[src/rtl/pong_pkg.sv]
// Shared definitions for the ball motion block: codewords, FSM states,
// default field geometry and small decode helpers.
package pong_pkg;

  localparam logic [3:0] CW_DR    = 4'b0001;
  localparam logic [3:0] CW_UL    = 4'b0010;
  localparam logic [3:0] CW_DL    = 4'b0011;
  localparam logic [3:0] CW_UR    = 4'b0100;
  localparam logic [3:0] CW_SERVE = 4'b0101;

  typedef enum logic [1:0] {
    SERVE,
    MOVE,
    SCORED
  } state_t;

  localparam int H_RES_DEF       = 640;
  localparam int V_RES_DEF       = 480;
  localparam int BALL_R_DEF      = 4;
  localparam int START_X_DEF     = 320;
  localparam int START_Y_DEF     = 220;
  localparam int MAX_SPEED_DEF   = 4;
  localparam int SERVE_DELAY_DEF = 60;
  localparam int W_DEF           = 10;

  // dx = 1 means moving left, dy = 1 means moving up.
  typedef struct packed {
    logic valid;
    logic dx;
    logic dy;
  } dir_cmd_t;

  function automatic dir_cmd_t decode_dir(input logic [3:0] cmd);
    dir_cmd_t d;
    d = '0;
    case (cmd)
      CW_UL:   begin d.valid = 1'b1; d.dx = 1'b1; d.dy = 1'b1; end
      CW_DL:   begin d.valid = 1'b1; d.dx = 1'b1; d.dy = 1'b0; end
      CW_UR:   begin d.valid = 1'b1; d.dx = 1'b0; d.dy = 1'b1; end
      CW_DR:   begin d.valid = 1'b1; d.dx = 1'b0; d.dy = 1'b0; end
      default: d = '0;
    endcase
    return d;
  endfunction

  function automatic logic [2:0] clamp_speed(input logic [2:0] req, input int max_speed);
    if (req == 3'd0) return 3'd1;
    if (int'(req) > max_speed) return 3'(max_speed);
    return req;
  endfunction

endpackage

[src/rtl/ball_motion_if.sv]
// Controller-side bundle of the ball motion block: frame/command inputs
// from the game controller and the ball state seen by the pixel generator.
interface ball_motion_if #(
  parameter int W = 10
);
  logic         frame_tick;
  logic [3:0]   cmd;
  logic [2:0]   speed;
  logic         hit_left;
  logic         hit_right;
  logic [W-1:0] ball_center_x;
  logic [W-1:0] ball_center_y;
  logic         dir_x;
  logic         dir_y;
  logic         goal_left;
  logic         goal_right;
  logic         serving;

  modport master (
    output frame_tick, cmd, speed, hit_left, hit_right,
    input  ball_center_x, ball_center_y, dir_x, dir_y, goal_left, goal_right, serving
  );

  modport slave (
    input  frame_tick, cmd, speed, hit_left, hit_right,
    output ball_center_x, ball_center_y, dir_x, dir_y, goal_left, goal_right, serving
  );
endinterface

[src/rtl/ball_axis.sv]
// One axis of ball motion: steps the position by s toward the low (dir=1)
// or high (dir=0) edge, clamping and reversing when the edge is reached.
module ball_axis #(
  parameter int RES    = 640,
  parameter int BALL_R = 4,
  parameter int W      = 10
) (
  input  logic [W-1:0] pos,
  input  logic         dir,
  input  logic [W:0]   s,
  input  logic         enable,
  output logic [W-1:0] next_pos,
  output logic         next_dir,
  output logic         edge_hit
);
  localparam int WE = W + 1;
  localparam logic [W:0]   MIN_E   = WE'(BALL_R);
  localparam logic [W:0]   MAX_E   = WE'(RES - 1 - BALL_R);
  localparam logic [W-1:0] MIN_POS = W'(BALL_R);
  localparam logic [W-1:0] MAX_POS = W'(RES - 1 - BALL_R);

  logic [W:0] pos_e;
  assign pos_e = {1'b0, pos};

  always_comb begin
    // NOTE: every output gets a default before any branch, so no path can leave one unassigned and infer a latch.
    next_pos = pos;
    next_dir = dir;
    edge_hit = 1'b0;
    if (enable) begin
      // Compare against BALL_R+s rather than subtracting first, so nothing wraps.
      if (dir) begin
        if (pos_e < MIN_E + s) begin
          next_pos = MIN_POS;
          next_dir = 1'b0;
          edge_hit = 1'b1;
        end else begin
          next_pos = W'(pos_e - s);
        end
      end else begin
        if (pos_e + s > MAX_E) begin
          next_pos = MAX_POS;
          next_dir = 1'b1;
          edge_hit = 1'b1;
        end else begin
          next_pos = W'(pos_e + s);
        end
      end
    end
  end

endmodule

[src/rtl/ball_motion.sv]
// Ball position/direction/speed owner: serves, steps once per frame_tick,
// bounces off walls and paddles, and pulses a goal when the ball exits.
module ball_motion
  import pong_pkg::*;
#(
  parameter int H_RES       = H_RES_DEF,
  parameter int V_RES       = V_RES_DEF,
  parameter int BALL_R      = BALL_R_DEF,
  parameter int START_X     = START_X_DEF,
  parameter int START_Y     = START_Y_DEF,
  parameter int MAX_SPEED   = MAX_SPEED_DEF,
  parameter int SERVE_DELAY = SERVE_DELAY_DEF,
  parameter int W           = W_DEF
) (
  input logic          clk,
  input logic          reset_n,
  ball_motion_if.slave bus
);
  localparam int WE    = W + 1;
  localparam int CNT_W = $clog2(SERVE_DELAY + 1);
  localparam logic [W-1:0]     X0       = W'(START_X);
  localparam logic [W-1:0]     Y0       = W'(START_Y);
  localparam logic [CNT_W-1:0] CNT_LAST = CNT_W'(SERVE_DELAY - 1);

  state_t           state, state_nx;
  logic [W-1:0]     x, x_nx, y, y_nx;
  logic             dx, dx_nx, dy, dy_nx;
  logic             gl, gl_nx, gr, gr_nx;
  logic [CNT_W-1:0] cnt, cnt_nx;

  dir_cmd_t     dcmd;
  logic         eff_dx, eff_dy, step;
  logic [W:0]   s;
  logic [W-1:0] ax_pos, ay_pos;
  logic         ax_dir, ay_dir, ax_edge, ay_edge;

  // A direction command in the same cycle as a tick steers that tick's step.
  assign dcmd   = decode_dir(bus.cmd);
  assign eff_dx = dcmd.valid ? dcmd.dx : dx;
  assign eff_dy = dcmd.valid ? dcmd.dy : dy;
  assign s      = WE'(clamp_speed(bus.speed, MAX_SPEED));
  assign step   = bus.frame_tick && (state == MOVE);

  ball_axis #(.RES(H_RES), .BALL_R(BALL_R), .W(W)) u_axis_x (
    .pos(x), .dir(eff_dx), .s(s), .enable(step),
    .next_pos(ax_pos), .next_dir(ax_dir), .edge_hit(ax_edge)
  );

  ball_axis #(.RES(V_RES), .BALL_R(BALL_R), .W(W)) u_axis_y (
    .pos(y), .dir(eff_dy), .s(s), .enable(step),
    .next_pos(ay_pos), .next_dir(ay_dir), .edge_hit(ay_edge)
  );

  always_comb begin
    state_nx = state;
    x_nx     = x;
    y_nx     = y;
    dx_nx    = eff_dx;
    dy_nx    = eff_dy;
    cnt_nx   = cnt;
    gl_nx    = 1'b0;
    gr_nx    = 1'b0;
    if (bus.cmd == CW_SERVE) begin
      state_nx = SERVE;
      x_nx     = X0;
      y_nx     = Y0;
      cnt_nx   = '0;
    end else begin
      case (state)
        SERVE: begin
          if (bus.frame_tick) begin
            if (cnt == CNT_LAST) begin
              state_nx = MOVE;
              cnt_nx   = '0;
            end else begin
              cnt_nx = cnt + 1'b1;
            end
          end
        end
        MOVE: begin
          if (bus.frame_tick) begin
            y_nx  = ay_pos;
            dy_nx = ay_edge ? ay_dir : eff_dy;
            // Paddle returns take precedence over the field edge.
            if (eff_dx && bus.hit_left) begin
              x_nx  = W'({1'b0, x} + s);
              dx_nx = 1'b0;
            end else if (!eff_dx && bus.hit_right) begin
              x_nx  = W'({1'b0, x} - s);
              dx_nx = 1'b1;
            end else begin
              x_nx  = ax_pos;
              dx_nx = ax_dir;
              if (ax_edge) begin
                state_nx = SCORED;
                gr_nx    = eff_dx;
                gl_nx    = !eff_dx;
              end
            end
          end
        end
        default: begin
          state_nx = SERVE;
          x_nx     = X0;
          y_nx     = Y0;
          cnt_nx   = '0;
        end
      endcase
    end
  end

  always_ff @(posedge clk) begin
    // NOTE: non-blocking assignments so every register updates from the same pre-edge values.
    if (!reset_n) begin
      state <= SERVE;
      x     <= X0;
      y     <= Y0;
      dx    <= 1'b0;
      dy    <= 1'b0;
      cnt   <= '0;
      gl    <= 1'b0;
      gr    <= 1'b0;
    end else begin
      state <= state_nx;
      x     <= x_nx;
      y     <= y_nx;
      dx    <= dx_nx;
      dy    <= dy_nx;
      cnt   <= cnt_nx;
      gl    <= gl_nx;
      gr    <= gr_nx;
    end
  end

  assign bus.ball_center_x = x;
  assign bus.ball_center_y = y;
  assign bus.dir_x         = dx;
  assign bus.dir_y         = dy;
  assign bus.goal_left     = gl;
  assign bus.goal_right    = gr;
  assign bus.serving       = (state == SERVE);

endmodule

[src/flat_wrapper.sv]
// flat-port wrapper written by rule: the top's interface ports become plain ports
module ball_motion_flat import pong_pkg::*;
#(
  parameter int H_RES       = H_RES_DEF,
  parameter int V_RES       = V_RES_DEF,
  parameter int BALL_R      = BALL_R_DEF,
  parameter int START_X     = START_X_DEF,
  parameter int START_Y     = START_Y_DEF,
  parameter int MAX_SPEED   = MAX_SPEED_DEF,
  parameter int SERVE_DELAY = SERVE_DELAY_DEF,
  parameter int W           = W_DEF
)
  (clk, reset_n, bus_frame_tick, bus_cmd, bus_speed, bus_hit_left, bus_hit_right, bus_ball_center_x, bus_ball_center_y, bus_dir_x, bus_dir_y, bus_goal_left, bus_goal_right, bus_serving);
  ball_motion_if #(.W(W)) bus_i ();
  input logic clk;
  input logic reset_n;
  input wire logic [$bits(bus_i.frame_tick)-1:0] bus_frame_tick;
  input wire logic [$bits(bus_i.cmd)-1:0] bus_cmd;
  input wire logic [$bits(bus_i.speed)-1:0] bus_speed;
  input wire logic [$bits(bus_i.hit_left)-1:0] bus_hit_left;
  input wire logic [$bits(bus_i.hit_right)-1:0] bus_hit_right;
  output wire logic [$bits(bus_i.ball_center_x)-1:0] bus_ball_center_x;
  output wire logic [$bits(bus_i.ball_center_y)-1:0] bus_ball_center_y;
  output wire logic [$bits(bus_i.dir_x)-1:0] bus_dir_x;
  output wire logic [$bits(bus_i.dir_y)-1:0] bus_dir_y;
  output wire logic [$bits(bus_i.goal_left)-1:0] bus_goal_left;
  output wire logic [$bits(bus_i.goal_right)-1:0] bus_goal_right;
  output wire logic [$bits(bus_i.serving)-1:0] bus_serving;
  assign bus_i.frame_tick = bus_frame_tick;
  assign bus_i.cmd = bus_cmd;
  assign bus_i.speed = bus_speed;
  assign bus_i.hit_left = bus_hit_left;
  assign bus_i.hit_right = bus_hit_right;
  assign bus_ball_center_x = bus_i.ball_center_x;
  assign bus_ball_center_y = bus_i.ball_center_y;
  assign bus_dir_x = bus_i.dir_x;
  assign bus_dir_y = bus_i.dir_y;
  assign bus_goal_left = bus_i.goal_left;
  assign bus_goal_right = bus_i.goal_right;
  assign bus_serving = bus_i.serving;
  ball_motion #(.H_RES(H_RES), .V_RES(V_RES), .BALL_R(BALL_R), .START_X(START_X), .START_Y(START_Y), .MAX_SPEED(MAX_SPEED), .SERVE_DELAY(SERVE_DELAY), .W(W)) u_core (.clk(clk), .reset_n(reset_n), .bus(bus_i));
endmodule
[config.mk]
export PLATFORM = asap7
export DESIGN_NAME = ball_motion_flat
export DESIGN_NICKNAME = d
export VERILOG_FILES = /design/src/rtl/pong_pkg.sv /design/src/rtl/ball_motion_if.sv /design/src/rtl/ball_axis.sv /design/src/rtl/ball_motion.sv /design/src/flat_wrapper.sv
export SDC_FILE = /design/constraint.sdc
export NUM_CORES = 1
export LEC_CHECK = 0
export BUFFER_PORTS_ARGS = -buffer_cell BUFx3_ASAP7_75t_R
export CORE_ASPECT_RATIO = 0.9
export CORE_MARGIN = 1
export CORE_UTILIZATION = 40
export CORNER = TC
export DETAILED_ROUTE_END_ITERATION = 8
export PLACE_DENSITY = 0.66
export SETUP_SLACK_MARGIN = 15.0
export SYNTH_ARGS = -nofsm -noshare
export SYNTH_HDL_FRONTEND = slang
export SYNTH_SLANG_ARGS = --single-unit
[constraint.sdc]
# times in ps, capacitances in fF
create_clock -name clk -period 480 [get_ports clk]
set_clock_uncertainty 15 [all_clocks]
set_input_delay 48 -clock clk [delete_from_list [all_inputs] [get_ports clk]]
set_output_delay 48 -clock clk [all_outputs]
set_load 2 [all_outputs]
[asap7_excerpts/config.mk]
# Excerpt of asap7/config.mk
# The design's config.mk overrides what is set with ?=.
export DONT_USE_CELLS          = *x1p*_ASAP7* *xp*_ASAP7*
export DONT_USE_CELLS          += SDF* ICG*
export MIN_ROUTING_LAYER       ?= M2
export MIN_CLK_ROUTING_LAYER   ?= M4
export MAX_ROUTING_LAYER       ?= M7
[asap7_excerpts/tech.lef]
# Excerpt of asap7/lef/asap7_tech_1x_201209.lef
LAYER M2
  TYPE ROUTING ;
  DIRECTION HORIZONTAL ;
  WIDTH 0.018 ;
  PITCH 0.045 0.036 ;
END M2
LAYER M3
  TYPE ROUTING ;
  DIRECTION VERTICAL ;
  PITCH 0.036 ;
  WIDTH 0.018 ;
END M3
LAYER M4
  TYPE ROUTING ;
  DIRECTION HORIZONTAL ;
  PITCH 0.048 ;
  WIDTH 0.024 ;
END M4
LAYER M5
  TYPE ROUTING ;
  DIRECTION VERTICAL ;
  PITCH 0.048 ;
  WIDTH 0.024 ;
END M5
LAYER M6
  TYPE ROUTING ;
  DIRECTION HORIZONTAL ;
  PITCH 0.064 ;
  WIDTH 0.032 ;
END M6
LAYER M7
  TYPE ROUTING ;
  DIRECTION VERTICAL ;
  PITCH 0.064 ;
  WIDTH 0.032 ;
  TYPE ROUTING ;
  DIRECTION VERTICAL ;
END M7
# Excerpt of asap7/lef/asap7sc7p5t_28_R_1x_220121a.lef
SITE asap7sc7p5t
  CLASS CORE ;
  SIZE 0.054 BY 0.270 ;
END asap7sc7p5t
[asap7_excerpts/setRC.tcl]
# Excerpt of asap7/setRC.tcl
# Resistance in kohm and capacitance in fF, per um of wire. Final timing uses extracted values instead.
set_layer_rc -layer M2 -resistance 4.62311E-02 -capacitance 1.84542E-01
set_layer_rc -layer M3 -resistance 3.63251E-02 -capacitance 1.53955E-01
set_layer_rc -layer M4 -resistance 2.03083E-02 -capacitance 1.89434E-01
set_layer_rc -layer M5 -resistance 1.93005E-02 -capacitance 1.71593E-01
set_layer_rc -layer M6 -resistance 1.18619E-02 -capacitance 1.76146E-01
set_layer_rc -layer M7 -resistance 1.25311E-02 -capacitance 1.47030E-01
set_wire_rc -signal -resistance 3.23151E-02 -capacitance 1.73323E-01
set_wire_rc -clock -resistance 5.13971E-02 -capacitance 1.44549E-01
[asap7_excerpts/cells.lib]
/* An excerpt, not the whole library; the values are those that the flow read. Cells: for some kinds
   of gate, the type with the most instances after synthesis (run 1). Some cells of the worst setup
   path after synthesis (run 1) are included. Delay tables are given for some arcs of that path, cut
   to the rows and columns near its slews and loads. Where several tables fit an arc's edges, the
   slowest sets its delay; tables that set no delay on this path are left out. The other tables are
   samples, cut to their first index points. Units and nominal conditions, the same in each file,
   are given once. Other cells, attributes and tables are omitted. */
/* asap7/lib/NLDM/asap7sc7p5t_AO_RVT_TT_nldm_211120.lib.gz */
library (asap7sc7p5t_AO_RVT_TT_nldm_211120) {
  delay_model : table_lookup;
  capacitive_load_unit (1,ff);
  leakage_power_unit : "1pW";
  time_unit : "1ps";
  voltage_unit : "1V";
  nom_temperature : 25;
  nom_voltage : 0.7;
  operating_conditions (PVT_0P7V_25C) {
    process : 1;
    temperature : 25;
    voltage : 0.7;
  }
  power_lut_template (power_template_7x7_x1) {
    variable_1 : input_transition_time;
    variable_2 : total_output_net_capacitance;
  }
  cell (AO21x1_ASAP7_75t_R) {
    area : 0.08748;
    leakage_power () {
      value : 121.333;
    }
    pin (Y) {
      direction : output;
      function : "(A1 * A2) + (B)";
      internal_power () {
        related_pin : "B";
        when : "(!A1 * !A2)";
        rise_power (power_template_7x7_x1) {
          index_1 ("5, 10, 20");
          index_2 ("0.72, 1.44");
          values ( \
            "0.101072, 0.105126", \
            "0.096912, 0.100737", \
            "0.092836, 0.0960597" \
          );
        }
      }
    }
    pin (A1) {
      direction : input;
      capacitance : 0.556025;
    }
    pin (A2) {
      direction : input;
      capacitance : 0.57002;
    }
    pin (B) {
      direction : input;
      capacitance : 0.570737;
    }
  }
}
/* asap7/lib/NLDM/asap7sc7p5t_INVBUF_RVT_TT_nldm_220122.lib.gz */
library (asap7sc7p5t_INVBUF_RVT_TT_nldm_211120) {
  lu_table_template (delay_template_7x7_x1) {
    variable_1 : input_net_transition;
    variable_2 : total_output_net_capacitance;
  }
  cell (BUFx3_ASAP7_75t_R) {
    area : 0.08748;
    pin (Y) {
      direction : output;
      function : "A";
      timing () {
        related_pin : "A";
        timing_sense : positive_unate;
        timing_type : combinational;
        cell_fall (delay_template_7x7_x1) {
          index_1 ("5, 10");
          index_2 ("5.76, 11.52, 23.04");
          values ( \
            "22.6254, 29.2754, 41.9648", \
            "24.3236, 30.9962, 43.6936" \
          );
        }
      }
    }
    pin (A) {
      direction : input;
      capacitance : 0.62959;
    }
  }
  cell (INVx1_ASAP7_75t_R) {
    area : 0.04374;
    leakage_power () {
      value : 51.1588;
    }
    pin (Y) {
      direction : output;
      function : "!A";
      timing () {
        related_pin : "A";
        timing_sense : negative_unate;
        timing_type : combinational;
        cell_rise (delay_template_7x7_x1) {
          index_1 ("20, 40, 80");
          index_2 ("0.72, 1.44, 2.88, 5.76");
          values ( \
            "11.5932, 15.2686, 21.1646, 32.4575", \
            "15.6899, 20.6986, 28.2361, 39.9619", \
            "21.0838, 28.1233, 38.7407, 54.3196" \
          );
        }
      }
    }
    pin (A) {
      direction : input;
      capacitance : 0.619928;
    }
  }
}
/* asap7/lib/NLDM/asap7sc7p5t_OA_RVT_TT_nldm_211120.lib.gz */
library (asap7sc7p5t_OA_RVT_TT_nldm_211120) {
  lu_table_template (delay_template_7x7_x1) {
    variable_1 : input_net_transition;
    variable_2 : total_output_net_capacitance;
  }
  cell (OA21x2_ASAP7_75t_R) {
    area : 0.10206;
    pin (Y) {
      direction : output;
      function : "(A1 * B) + (A2 * B)";
      timing () {
        related_pin : "A1";
        timing_sense : positive_unate;
        timing_type : combinational;
        cell_rise (delay_template_7x7_x1) {
          index_1 ("10, 20");
          index_2 ("1.44, 2.88");
          values ( \
            "22.5516, 26.2269", \
            "25.8528, 29.4723" \
          );
        }
      }
    }
    pin (A1) {
      direction : input;
      capacitance : 0.554684;
    }
    pin (A2) {
      direction : input;
      capacitance : 0.584891;
    }
    pin (B) {
      direction : input;
      capacitance : 0.572654;
    }
  }
}
/* asap7/lib/NLDM/asap7sc7p5t_SEQ_RVT_TT_nldm_220123.lib */
library (asap7sc7p5t_SEQ_RVT_TT_nldm_220123) {
  power_lut_template (passive_power_template_7x1) {
    variable_1 : input_transition_time;
  }
  cell (DFFHQNx1_ASAP7_75t_R) {
    area : 0.2916;
    leakage_power () {
      value : 229.737;
    }
    pin (QN) {
      direction : output;
      function : "IQN";
    }
    pin (CLK) {
      direction : input;
      capacitance : 0.474736;
      internal_power () {
        when : "(!D * !QN)";
        fall_power (passive_power_template_7x1) {
          index_1 ("5, 10, 20");
          values ( \
            "0.573837, 0.570405, 0.564506" \
          );
        }
      }
    }
    pin (D) {
      direction : input;
      capacitance : 0.558822;
    }
    ff (IQN,IQNN) {
      clocked_on : "CLK";
      next_state : "!D";
    }
  }
}
/* asap7/lib/NLDM/asap7sc7p5t_SIMPLE_RVT_TT_nldm_211120.lib.gz */
library (asap7sc7p5t_SIMPLE_RVT_TT_nldm_211120) {
  lu_table_template (delay_template_7x7_x1) {
    variable_1 : input_net_transition;
    variable_2 : total_output_net_capacitance;
  }
  cell (AND2x2_ASAP7_75t_R) {
    area : 0.08748;
    pin (Y) {
      direction : output;
      function : "(A * B)";
      timing () {
        related_pin : "A";
        timing_sense : positive_unate;
        timing_type : combinational;
        cell_rise (delay_template_7x7_x1) {
          index_1 ("10, 20, 40");
          index_2 ("1.44, 2.88");
          values ( \
            "20.8447, 24.452", \
            "23.1758, 26.7769", \
            "27.0086, 30.6699" \
          );
        }
      }
    }
    pin (A) {
      direction : input;
      capacitance : 0.483326;
    }
    pin (B) {
      direction : input;
      capacitance : 0.526322;
    }
  }
  cell (FAx1_ASAP7_75t_R) {
    area : 0.20412;
    pin (CON) {
      direction : output;
      function : "(!A * !B) + (!A * !CI) + (!B * !CI)";
      timing () {
        related_pin : "CI";
        timing_sense : negative_unate;
        timing_type : combinational;
        when : "(A * !B)";
        cell_fall (delay_template_7x7_x1) {
          index_1 ("20, 40");
          index_2 ("0.72, 1.44, 2.88, 5.76");
          values ( \
            "18.8853, 23.1991, 31.6901, 48.2413", \
            "24.4416, 29.6789, 38.1638, 54.9147" \
          );
        }
      }
    }
    pin (SN) {
      direction : output;
      function : "(A * B * !CI) + (A * !B * CI) + (!A * B * CI) + (!A * !B * !CI)";
    }
    pin (A) {
      direction : input;
      capacitance : 1.82696;
    }
    pin (B) {
      direction : input;
      capacitance : 1.99671;
    }
    pin (CI) {
      direction : input;
      capacitance : 1.49446;
    }
  }
  cell (NAND2x1_ASAP7_75t_R) {
    area : 0.08748;
    leakage_power () {
      value : 91.2355;
    }
    pin (Y) {
      direction : output;
      function : "(!A) + (!B)";
    }
    pin (A) {
      direction : input;
      capacitance : 0.990183;
    }
    pin (B) {
      direction : input;
      capacitance : 0.990331;
    }
  }
}
Word-level counts from Yosys, hierarchy flattened
Index checks and enable logic that the tools add are counted.

Add/sub/neg operators: 6. Magnitude comparators: 5. Equal/unequal tests: 15. Multiplexer cells: 57. Bitwise logic cells: 5. Reduce and logical (&&, ||, !) cells: 12.

Operator list (number): $mux 10 (12); $pmux 10 s2 (2); $mux 1 (28); $add 10x3->11 (2); $sub 10x3->10 (2); $mux 2 (6); $mux 3 (4); $mux 6 (2); $pmux 3 s4 (1); $pmux 6 s2 (1); $gt 11x10->1 const B (1); $gt 11x9->1 const B (1); $lt 10x11->1 (1); $lt 10x4->1 (1); $eq 4x2->1 const B (2); $eq 4x3->1 const B (2); $ne 2x2->1 const B (4); $reduce_or 7->1 (1); $add 6x1->6 const B (1); $eq 6x6->1 const B (1); $ne 2x1->1 const B (3); $reduce_and 3->1 (2); $reduce_and 6->1 (1); $not 1->1 (5); other kinds (12) (14).

Register bits: 32. Bits of input ports: 12. Output and inout bits: 25. Word-level logic and storage cells: 108.

Logic depth before layout (Yosys ltp)
Gate-level depths: netlist (run 1).

Depth in word-level cells: 15. Mapped depth: 14. Depth with buffers taken out: 13.

By module
From an unflattened synthesis (run 1), not the netlist that was laid out.

Cells, all modules: 685. Area total of the unflattened synthesis: 81.502 µm².

Modules (own cells, without submodules): ball_motion (times used 1, cells an instance 257, area each 31.537 µm², seq. area each 9.331 µm²); ball_axis at u_core.u_axis_x (times used 1, cells an instance 230, area each 26.638 µm², seq. area each 0.000 µm²); ball_axis at u_core.u_axis_y (times used 1, cells an instance 198, area each 23.328 µm², seq. area each 0.000 µm²).

Least setup slack after synthesis (run 1)
OpenSTA, ideal clock, no wires.

Path type: input port to flip-flop. Start: in bus_speed[2]. End: reg u_core.x[9] (netlist: u_core.bus.ball_center_x[9]). Arrival: 402.0 ps. Data required time: 447.1 ps. Slack: 45.1 ps. Stages: 14. Path buffers: 1. Path through: BUFx3 -> INVx1 -> NAND2x1 -> INVx1 -> FAx1 -> INVx1 -> FAx1 -> INVx1 -> AND2x2 -> AND3x1 -> AND3x1 -> OR3x1 -> AND4x1 -> OA21x2.

Cells in the longest elaborated chain, start to end: 14. Elaborated cells on any way between the ends: 21. Classes of those cells: add/sub: 3; order compare: 3; mux: 14; reduce/logical: 1.

RTL lines: start: declaration (RTL line flat_wrapper.sv:19) `input wire logic [$bits(bus_i.speed)-1:0] bus_speed;`; $gt 3x3->1 (RTL line pong_pkg.sv:48) `if (int'(req) > max_speed) return 3'(max_speed);`; $mux 1 (2 in a row) (RTL line pong_pkg.sv:48); $mux 3 (RTL line pong_pkg.sv:49) `return req;`; $mux 3 * (RTL line pong_pkg.sv:48); $add 10x3->11 / $add 3x3->4 (equally long branches) (RTL line ball_axis.sv:46, ball_motion.sv:86, ball_axis.sv:33); $gt 11x10->1 / $lt 10x4->1 (equally long branches) (RTL line ball_axis.sv:41, ball_axis.sv:33); $mux 10, on equally long branches (RTL line ball_axis.sv:41, ball_axis.sv:33); $mux 10 (RTL line ball_axis.sv:32) `if (dir) begin`; $mux 10 (RTL line ball_axis.sv:30) `if (enable) begin`; $mux 10 (RTL line ball_motion.sv:88) `end else if (!eff_dx && bus.hit_right) begin`; $mux 10 * (RTL line ball_motion.sv:85) `if (eff_dx && bus.hit_left) begin`; $mux 10 * (RTL line ball_motion.sv:81) `if (bus.frame_tick) begin`; $pmux 10 s2 * (RTL line ball_motion.sv:69) `case (state)`; end signal: assignment (RTL line ball_motion.sv:125) `x <= x_nx;`; end: declaration (RTL line ball_motion.sv:26) `logic [W-1:0] x, x_nx, y, y_nx;`.

Mark *: on every way between the ends. The rest lies on a longest branch, timed or not. The select of a mux whose other input is x is not followed. A chain may end at the register's enable or synchronous reset.

Worst setup path in the final report (run 1)
Start: reg u_core.x[0] (netlist: u_core.bus.ball_center_x[0]). End: reg u_core.state[0].

Cells in the longest elaborated chain, start to end: 7. Elaborated cells on any way between the ends: 9. Classes of those cells: add/sub: 1; order compare: 2; eq/ne: 1; mux: 4; reduce/logical: 1.

RTL lines: $add 10x3->11; $gt 11x10->1 (RTL line ball_axis.sv:41) `if (pos_e + s > MAX_E) begin`; $mux 1 (RTL line ball_axis.sv:41); $mux 1 * (RTL line ball_axis.sv:32); $mux 1 * (RTL line ball_axis.sv:30); $ne 2x1->1 (no line) *; $reduce_and 6->1 (no line) *; end signal: assignment (RTL line ball_motion.sv:124) `state <= state_nx;`; end: declaration (RTL line ball_motion.sv:25) `state_t state, state_nx;`.

Mark *: on every way between the ends. The rest lies on a longest branch, timed or not.

The excerpt's cells in the synthesized netlist (run 1)
Instances and area: INVx1 (number 43, total area 1.881 µm²); DFFHQNx1 (number 32, total area 9.331 µm²); AO21x1 (number 32, total area 2.799 µm²); NAND2x1 (number 24, total area 2.100 µm²); OA21x2 (number 23, total area 2.347 µm²); AND2x2 (number 20, total area 1.750 µm²); FAx1 (number 5, total area 1.021 µm²); BUFx3 (number 2, total area 0.175 µm²); other types (29) (number 195, total area 22.307 µm²); all cells (number 376, total area 43.711 µm²).

Worst setup path after synthesis (run 1), arc by arc
OpenSTA, ideal clock, no wires.

Path type: input port to flip-flop. Input arrival: 48.0 ps.

Arc by arc: BUFx3 (pins A->Y, edge in and out fall->fall, input slew 0.0 ps, load capacitance 7.34 fF, arc delay 22.7 ps, arrival at the output 70.7 ps); INVx1 (pins A->Y, edge in and out fall->rise, input slew 20.9 ps, load capacitance 1.56 fF, arc delay 16.0 ps, arrival at the output 86.8 ps); NAND2x1 (pins A->Y, edge in and out rise->fall, input slew 19.0 ps, load capacitance 4.61 fF, arc delay 22.3 ps, arrival at the output 109.1 ps); INVx1 (pins A->Y, edge in and out fall->rise, input slew 32.0 ps, load capacitance 3.99 fF, arc delay 29.9 ps, arrival at the output 138.9 ps); FAx1 (pins B->CON, edge in and out rise->fall, input slew 40.8 ps, load capacitance 0.62 fF, arc delay 25.6 ps, arrival at the output 164.6 ps); INVx1 (pins A->Y, edge in and out fall->rise, input slew 32.2 ps, load capacitance 2.60 fF, arc delay 24.1 ps, arrival at the output 188.7 ps); FAx1 (pins CI->CON, edge in and out rise->fall, input slew 29.9 ps, load capacitance 2.51 fF, arc delay 32.7 ps, arrival at the output 221.4 ps); INVx1 (pins A->Y, edge in and out fall->rise, input slew 45.8 ps, load capacitance 2.13 fF, arc delay 25.6 ps, arrival at the output 247.0 ps); AND2x2 (pins A->Y, edge in and out rise->rise, input slew 29.9 ps, load capacitance 2.69 fF, arc delay 28.2 ps, arrival at the output 275.3 ps); AND3x1 (pins C->Y, edge in and out rise->rise, input slew 17.4 ps, load capacitance 2.50 fF, arc delay 34.1 ps, arrival at the output 309.3 ps); AND3x1 (pins C->Y, edge in and out rise->rise, input slew 28.4 ps, load capacitance 0.54 fF, arc delay 26.3 ps, arrival at the output 335.7 ps); OR3x1 (pins B->Y, edge in and out rise->rise, input slew 12.1 ps, load capacitance 0.57 fF, arc delay 15.6 ps, arrival at the output 351.2 ps); AND4x1 (pins D->Y, edge in and out rise->rise, input slew 9.3 ps, load capacitance 0.55 fF, arc delay 29.4 ps, arrival at the output 380.6 ps); OA21x2 (pins A1->Y, edge in and out rise->rise, input slew 13.4 ps, load capacitance 0.56 fF, arc delay 21.4 ps, arrival at the output 402.0 ps).

Arrival: 402.0 ps. Data required time: 447.1 ps. Slack: 45.1 ps.

==> flow_summary.yaml, run 1 <==
outcome:
  status: "complete, no violations"
worst_setup_path:
  cp.required_ps: 512
  worst_setup_path_start_kind: "register"
  r2r_slack_ps: 57
  path_class: "register to register"
  reg2reg_from: "u_core.bus.ball_center_x[0]"
  crit_fanout: 6
  cp.arrival_ps: 455
  rr_worst_depth: 10
  end_kind: "register"
  regToRegEndpoint: "u_core.state[0]"
floorplan:
  ios: 37
  initial_utilization: 0.410
  die_x_um: 13.0
  die-area_um2: 155
  num_rows: 36
  coreArea_um2: 107
  die_h_um: 11.9
final_layout:
  utilization: 0.451
  fillers: 551
  drive_above_1_share: 0.358
  insertedDiodeCount: 0
  fin_cells: 471
  areaGrowthSynthToFinish_pct: 10.0
  nets: 415
clocking:
  cts_tree: "built"
  path_clk_slew_ps: 23
  htree_num_levels: 2
  clk-insertion-delay-late_ps: 57
  clockBufferDepth: 2
  cts_made_buffers: 5
  cts_setup_buffers: 0
  clock_sinks: 32
  root_buffer: "BUFx4"
synthesis:
  async_reset_ff_frac: 0
  post-synth-top-area-cell: "DFFHQNx1"
  synth-seq-cells: 32
  synth.distinct_cells: 37
  netlist_area_um2: 43.7
  yosysWarnings: 1
  syn-instance-count: 376
  yosysTopAreaCellShare: 0.213
  ys_top_cells_by_count: "INVx1 (43), AO21x1 (32), DFFHQNx1 (32)"
  ys_seq_area_frac: 0.213
  synth_area_per_cell_um2: 0.116
  synth_nets: 393
  synth_area_leaders: "DFFHQNx1 (21%), AO21x1 (6.4%), XNOR2x2 (5.9%)"
  synthFlopType: "DFFHQNx1"
  post-synth-top-count-cell: "INVx1"
global_routing:
  grt_pass1_wl_um: 1620
  grt_max_degree: 23
  grt_pass1_vias: 3297
  grtUsageTotal: 0.0823
  grt.overflow.total: 0
sta:
  slew_violations: 0
  min_period_ps: 423
  fin_setup_tns_ps: 0
  max_freq_ghz: 2.36
  tightest_slew_ps: 123
  hold_ws_ps: 9.65
  slew_headroom: 0.615
  hold_viol_final: 0
  min_period_over_period: 0.881
  setup_viol: 0
  fin_ws_ps: 57.0
  rsz0062_at_grt: "false"
place:
  post-dp-hpwl_um: 740
  dp_worst_setup_slack_ps: 23.7
  dp_cells: 462
  gp_congestion: 0.565
  numPortBuffers: 36
drt:
  m4_length_um: 121
  drc: 0
  finalWirelength_um: 1010
  vias_per_cell: 7.75
  routed.top_layer: "M5"
  drt_pass1_iterations: 4
  vias: 3650
  ant_nets: 0
  wl_m3_um: 443
  wl_m2_um: 418
  wl_per_cell_um: 2.14
  first_iter_violations: 90
run:
  drv_cap: 0
pwr:
  ir_worst_vdd_uv: 1960
  p_leak_uw: 0.0460
  power_density_mw_per_mm2: 3670
hold_path:
  min_path_type: "input pin to register"
  whs_endpoint: "u_core.bus.dir_x"
  hold_path_depth: 4
  holdCritStartpoint: "reset_n"
[layout make-up]
type                       count  area [um2]  share of cell area
timing repair buffer          38        3.31              0.0688
clock buffer                   7       0.744              0.0155
clock inverter                 1      0.0729             0.00152
multi-input combinational    276        30.5               0.635
sequential                    32        9.33               0.194
inverter                      45        2.00              0.0415
tap                           72        2.10              0.0437
[report_power, final]
group	internal, uW	switching, uW
combinational	17.8	21.0
sequential	79.4	1.14
clock	27.2	30.1
total	124	52.2
[critical path, cell delays in order, from the launching register on]
cell	delay (ps)
DFFHQNx1	75
INVx1	27
NAND2x1	24
FAx1	23
XNOR2x2	41
OR5x1	26
AOI221x1	16
AO221x2	49
NAND2x1	39
AO221x1	39
AND4x2	36
[sequential cells by signal (all words and copies together), names as in the netlist]
register,flops
u_core.bus.ball_center_x,10
u_core.bus.ball_center_y,10
u_core.cnt,6
u_core.state,2
u_core.bus.dir_x,1
u_core.bus.dir_y,1
u_core.bus.goal_left,1
u_core.bus.goal_right,1
[layer usage]
metal / global-route usage / vias to the layer above
M7: 0 / -
M6: 0 / 0
M5: 0.0213 / 0
M4: 0.0259 / 30
M3: 0.149 / 289
M2: 0.207 / 1950
M1: - / 1381
[kinds of logic after synthesis]
| group | count (synthesis) | synth area share |
|---|---|---|
| flops | 32 | 0.213 |
| fa+ha+maj | 7 | 0.0294 |
| xor+xnor | 19 | 0.0700 |
| compound gates | 124 | 0.335 |
| buf+inv | 68 | 0.0881 |
| simple gates | 126 | 0.264 |
[stage by stage]
step,instance area [um2],total power (uW)
detailed placement,47.2,122
finish,48.1,177
global placement,47.2,122
CTS,48.1,178
floorplan,43.7,116
global route,48.1,182
[cell usage in the layout (no fill, tap or decap), drive strengths merged, types with 14 or more instances in the layout]
cell,instances
AND3,21
AND2,20
BUF,45
NOR2,14
DFFHQN,32
NAND2,24
OA21,23
INV,46
XNOR2,16
AO21,32
[how the worst max path moves through the flow]
stage / from / endpoint / slack, ps / cells after the start
5_1_grt: u_core.bus.ball_center_x[0] / u_core.state[0] / 42 / 10
4_1_cts: u_core.bus.ball_center_x[0] / u_core.state[0] / 59 / 10
6_report: u_core.bus.ball_center_x[0] / u_core.state[0] / 57 / 10
3_3_place_gp: bus_speed[2] / u_core.bus.ball_center_x[9] / 28 / 14
2_1_floorplan: bus_speed[2] / u_core.bus.ball_center_x[9] / 45 / 14
3_5_place_dp: bus_speed[2] / u_core.bus.ball_center_x[9] / 24 / 14
[repair_timing]
action	CTS	global route
hold endpoints to repair	2	0
hold buffers	1	0
gates resized for setup	0	0
endpoints found under the setup margin	0	0
(Power assumes the default switching activity.)
==> inputs of run 2 (changes only) <==
--- a/config.mk
+++ b/config.mk
@@ -5,6 +5,7 @@
 export SDC_FILE = /design/constraint.sdc
 export NUM_CORES = 1
 export LEC_CHECK = 0
+export ABC_AREA = 1
 export BUFFER_PORTS_ARGS = -buffer_cell BUFx3_ASAP7_75t_R
 export CORE_ASPECT_RATIO = 0.9
 export CORE_MARGIN = 1
==> run 2 against run 1 <==
Global-route usage shrank 1.0 points. Sequential power down 1%. Core utilization is 1.8 points higher. Hold slack got worse by 1.1 ps. Die area is 5.1% higher. Synthesized cell count is 10% higher. Setup slack improved by 11 ps. Combinational power grew 3%. Critical path type unchanged. Critical endpoint is now u_core.bus.goal_right. Largest power group is now the clock network.
==> flow_summary.yaml, run 2 <==
outcome:
  status: "complete, no violations"
drt:
  drc: 0
  wl_m2_um: 411
  drt_pass1_iterations: 4
  vias: 3468
  wl_per_cell_um: 1.76
  vias_per_cell: 6.57
  ant_nets: 0
  finalWirelength_um: 929
  routed.top_layer: "M5"
  wl_m3_um: 441
  m4_length_um: 52
  first_iter_violations: 53
pwr:
  p_leak_uw: 0.0506
  ir_worst_vdd_uv: 3270
  power_density_mw_per_mm2: 4060
synthesis:
  yosysWarnings: 1
  synth-seq-cells: 32
  synth_nets: 431
  async_reset_ff_frac: 0
  yosysTopAreaCellShare: 0.201
  ys_seq_area_frac: 0.201
  post-synth-top-count-cell: "INVx1"
  ys_top_cells_by_count: "INVx1 (63), NAND2x1 (57), AOI21x1 (37)"
  syn-instance-count: 414
  post-synth-top-area-cell: "DFFHQNx1"
  synth.distinct_cells: 35
  synth_area_leaders: "DFFHQNx1 (20%), NAND2x1 (11%), AOI21x1 (9.3%)"
  synth_area_per_cell_um2: 0.112
  synthFlopType: "DFFHQNx1"
  netlist_area_um2: 46.4
place:
  post-dp-hpwl_um: 762
  numPortBuffers: 36
  gp_congestion: 0.558
  placed_cell_area_um2: 51.3
clocking:
  clockBufferDepth: 2
  cts_resized: 0
  clk-insertion-delay-late_ps: 57
  cts_made_buffers: 5
  htree_num_levels: 2
  clock_sinks: 32
  root_buffer: "BUFx4"
  path_clk_slew_ps: 24
  cts_tree: "built"
worst_setup_path:
  cp.required_ps: 511
  worst_setup_path_start_kind: "register"
  r2r_slack_ps: 68
  path_class: "register to register"
  cp.arrival_ps: 443
  end_kind: "register"
  crit_fanout: 6
global_routing:
  grt_max_degree: 16
  grt_pass1_vias: 3275
  grt_pass1_wl_um: 1520
  grtUsageTotal: 0.0721
  grt.overflow.total: 0
final_layout:
  most-common-layout-cells: "INVx1 (63), NAND2x1 (57), BUFx3 (40)"
  nets: 470
  drive_above_1_share: 0.275
  final_common_cell: "INVx1"
  insertedDiodeCount: 0
  seqCellArea_um2: 9.33
  areaGrowthSynthToFinish_pct: 14.0
  multiInputGateArea_um2: 33.2
  fillers: 597
  design_area_um2: 52.9
sta:
  slew_violations: 0
  setup_viol: 0
  min_period_over_period: 0.857
  fin_setup_tns_ps: 0
  hold_viol_final: 0
  rsz0062_at_grt: "false"
  min_period_ps: 412
  slew_headroom: 0.594
  max_freq_ghz: 2.43
  tightest_slew_ps: 130
floorplan:
  die_h_um: 12.2
  die_x_um: 13.4
  initial_utilization: 0.411
  die-area_um2: 163
  coreArea_um2: 113
  ios: 37
  num_rows: 37
hold_path:
  min_path_type: "input pin to register"
run:
  drv_cap: 0
## run 2: cell types whose count changed after synthesis, moves of 11 or more
cell / previous run / this run
AOI21x1: 10 / 37
AO32x1: 13 / 1
BUFx2: 19 / 8
OR2x2: 12 / 1
NOR2x1: 14 / 33
INVx1: 43 / 63
XNOR2x2: 16 / 2
OAI21x1: 8 / 34
NAND2x1: 24 / 57
XOR2x2: 2 / 21
## run 2: cell families after synthesis
family / count (synthesis) / synth area share
xor gates and xnor gates: 23 / 0.0795
buffers and inverters: 77 / 0.0820
and+or+nand+nor: 146 / 0.302
AOI/OAI and AO/OA: 131 / 0.313
adders and majority gates: 5 / 0.0220
DFF: 32 / 0.201
## run 2: report_power, final
group / internal [uW] / total (uW) / leakage, uW / switching (uW)
clock network: 61.5 / 94.7 / 0.00216 / 33.3
registers: 79.3 / 79.8 / 0.00697 / 0.464
logic: 15.6 / 40.1 / 0.0415 / 24.4
total: 156 / 215 / 0.0506 / 58.2
## run 2: final timing paths
kind | to | startpoint | depth (start not counted)
hold reg to reg | u_core.cnt[1] | u_core.cnt[1] | 2
setup reg to reg | u_core.bus.goal_right | u_core.bus.ball_center_x[1] | 11
hold / removal | u_core.bus.dir_x | reset_n | 4
setup / recovery | u_core.bus.goal_right | u_core.bus.ball_center_x[1] | 11
## run 2: through the flow
| step | setup WS (ps) | total power, uW | hold slack (ps) | utilization | instances |
|---|---|---|---|---|---|
| 3_3_place_gp | 62.7 | 123 | 52.2 | 0.455 | 519 |
| 4_1_cts | 67.7 | 216 | 6.78 | 0.469 | 528 |
| 2_1_floorplan | 61.2 | 116 | 33.5 | - | 414 |
| 6_report | 68.5 | 215 | 8.56 | 0.469 | 528 |
| 3_5_place_dp | 57.8 | 123 | 53.7 | 0.455 | 519 |
| 5_1_grt | 52.8 | 220 | 7.45 | 0.469 | 528 |
## run 2: what timing repair did
action	CTS	global route
hold buffers	1	0
endpoints found under the hold margin	1	0
setup buffers	0	0
## run 2: worst max-delay path: stages, from the launching register on
cell and delay [ps]:
DFFHQNx1 85, INVx2 25, AO21x1 31, NAND2x1 16
OAI21x1 30, NAND3x2 33, XOR2x2 37, NAND2x1 20
OAI21x1 28, AO21x2 40, NOR2x2 15, AND2x4 23
## run 2: layout make-up
| type | count | area share |
|---|---|---|
| multi-input cells | 305 | 0.629 |
| flip-flops and latches | 32 | 0.177 |
| repair buffers | 41 | 0.0676 |
| inverters | 68 | 0.0582 |
| well taps | 74 | 0.0408 |
| clock buffers | 7 | 0.0262 |
| clock inverters | 1 | 0.00193 |
## run 2: per-layer routing
layer / track usage / vias up
M5: 0.0194 / 0
M7: 0 / -
M1: - / 1415
M2: 0.177 / 1896
M3: 0.140 / 131
M6: 0 / 0
M4: 0.0149 / 26
==> inputs of run 3 (changes only) <==
==> constraint.sdc (replaced) <==
# times in ps, capacitances in fF
create_clock -name clk -period 470 [get_ports clk]
set_clock_uncertainty 15 [all_clocks]
set_input_delay 47 -clock clk [delete_from_list [all_inputs] [get_ports clk]]
set_output_delay 47 -clock clk [all_outputs]
set_load 2 [all_outputs]
==> run 3 against run 2 <==
Core utilization increased by 0.078 points. Final cell count increased by 0.19%. Die area unchanged. Largest cell class unchanged. Non-clock buffer count increased by 1. Critical path depth unchanged. Largest power group unchanged. Register-to-register slack got worse by 12 ps. Critical endpoint unchanged. Critical path type unchanged. Highest routed layer unchanged.
==> flow_summary.yaml, run 3 (same netlist as run 2, synthesis figures left out) <==
sta:
  setup_viol: 0
  max_freq_ghz: 2.42
  tightest_slew_ps: 105
  rsz0062_at_grt: "false"
  min_period_ps: 414
  hold_viol_final: 0
  slew_violations: 0
  min_period_over_period: 0.881
  fin_ws_ps: 56.0
  slew_headroom: 0.671
  fin_setup_tns_ps: 0
final_layout:
  design_area_um2: 53.0
  areaGrowthSynthToFinish_pct: 14.2
  final_common_cell: "INVx1"
  most-common-layout-cells: "INVx1 (63), NAND2x1 (57), BUFx3 (41)"
  utilization: 0.470
  drive_above_1_share: 0.277
  insertedDiodeCount: 0
  nets: 471
  fin_cells: 529
worst_setup_path:
  end_kind: "register"
  r2r_slack_ps: 56
  reg2reg_from: "u_core.bus.ball_center_x[1]"
  path_class: "register to register"
  cp.required_ps: 501
  crit_path_start: "u_core.bus.ball_center_x[1]"
  cp.arrival_ps: 445
  crit_fanout: 6
  worst_setup_path_start_kind: "register"
place:
  placed_cell_area_um2: 51.4
  gp_congestion: 0.554
  dp_cells: 520
  post-dp-hpwl_um: 776
  dp_worst_setup_slack_ps: 48.7
  numPortBuffers: 36
clocking:
  cts_tree: "built"
  cts_made_buffers: 5
  cts_setup_buffers: 0
  clk-insertion-delay-late_ps: 57
  clock_sinks: 32
  holdBufCountCts: 1
  cts_resized: 0
  root_buffer: "BUFx4"
  htree_num_levels: 2
  clockBufferDepth: 2
  path_clk_slew_ps: 24
pwr:
  ir_worst_vdd_uv: 2910
  p_leak_uw: 0.0508
  power_density_mw_per_mm2: 4130
drt:
  vias: 3467
  ant_nets: 0
  drt_pass1_iterations: 2
  drc: 0
  vias_per_cell: 6.55
  finalWirelength_um: 934
  first_iter_violations: 31
  wl_per_cell_um: 1.77
floorplan:
  die_h_um: 12.2
  initial_utilization: 0.411
  die_x_um: 13.4
  die-area_um2: 163
  num_rows: 37
  coreArea_um2: 113
  ios: 37
global_routing:
  grt_max_degree: 16
  grt_pass1_vias: 3294
  grt.overflow.total: 0
  grt_pass1_wl_um: 1580
  grtUsageTotal: 0.0738
hold_path:
  min_path_type: "input pin to register"
  holdCritStartpoint: "reset_n"
run:
  drv_cap: 0
outcome:
  status: "complete, no violations"
==> run 3: cell types whose count changed in the layout (fill, tap and decap cells not counted) <==
cell   change
BUFx3      +1
==> run 3: where the power goes <==
group          leakage [uW]  total, uW  switching (uW)  internal [uW]
clock               0.00216       96.4            33.7           62.8
combinational        0.0417       40.9            25.0           15.9
sequential          0.00697       81.4           0.462           81.0
==> run 3: path summary, 6_finish.rpt <==
kind / endpoint / cells after the start
max: u_core.bus.goal_right / 11
min: u_core.bus.dir_x / 4
max reg2reg: u_core.bus.goal_right / 11
min reg2reg: u_core.cnt[1] / 2
==> run 3: final cells by class <==
| class | instances | area [um2] |
|---|---|---|
| Clock buffer | 7 | 1.39 |
| Clock inverter | 1 | 0.102 |
| Timing Repair Buffer | 42 | 3.66 |
| Fill cell | 599 | 59.8 |
| Tap cell | 74 | 2.16 |
| Multi-Input combinational cell | 305 | 33.2 |
| Sequential cell | 32 | 9.33 |
| Inverter | 68 | 3.08 |
==> run 3: per-layer routing <==
| metal | GRT usage | vias to the layer above | wire [um] |
|---|---|---|---|
| M5 | 0.0156 | 0 | 21 |
| M6 | 0 | 0 | 0 |
| M3 | 0.140 | 138 | 439 |
| M2 | 0.187 | 1888 | 413 |
| M7 | 0 | - | 0 |
| M1 | - | 1417 | - |
| M4 | 0.0166 | 24 | 61 |
==> run 3: metrics by stage <==
step           power (uW)  hold slack, ps
3_3_place_gp          125            52.3
6_report              219            7.97
3_5_place_dp          126            54.2
2_1_floorplan         118            32.5
5_1_grt               225            7.47
4_1_cts               220            6.53
==> run 3: critical path, stage by stage (launching register included) <==
cell      delay (ps)
DFFHQNx1          85
INVx2             25
AO21x1            31
NAND2x1           16
OAI21x1           31
NAND3x2           33
XOR2x2            37
NAND2x1           21
OAI21x1           28
AO21x2            40
NOR2x2            15
AND2x4            23
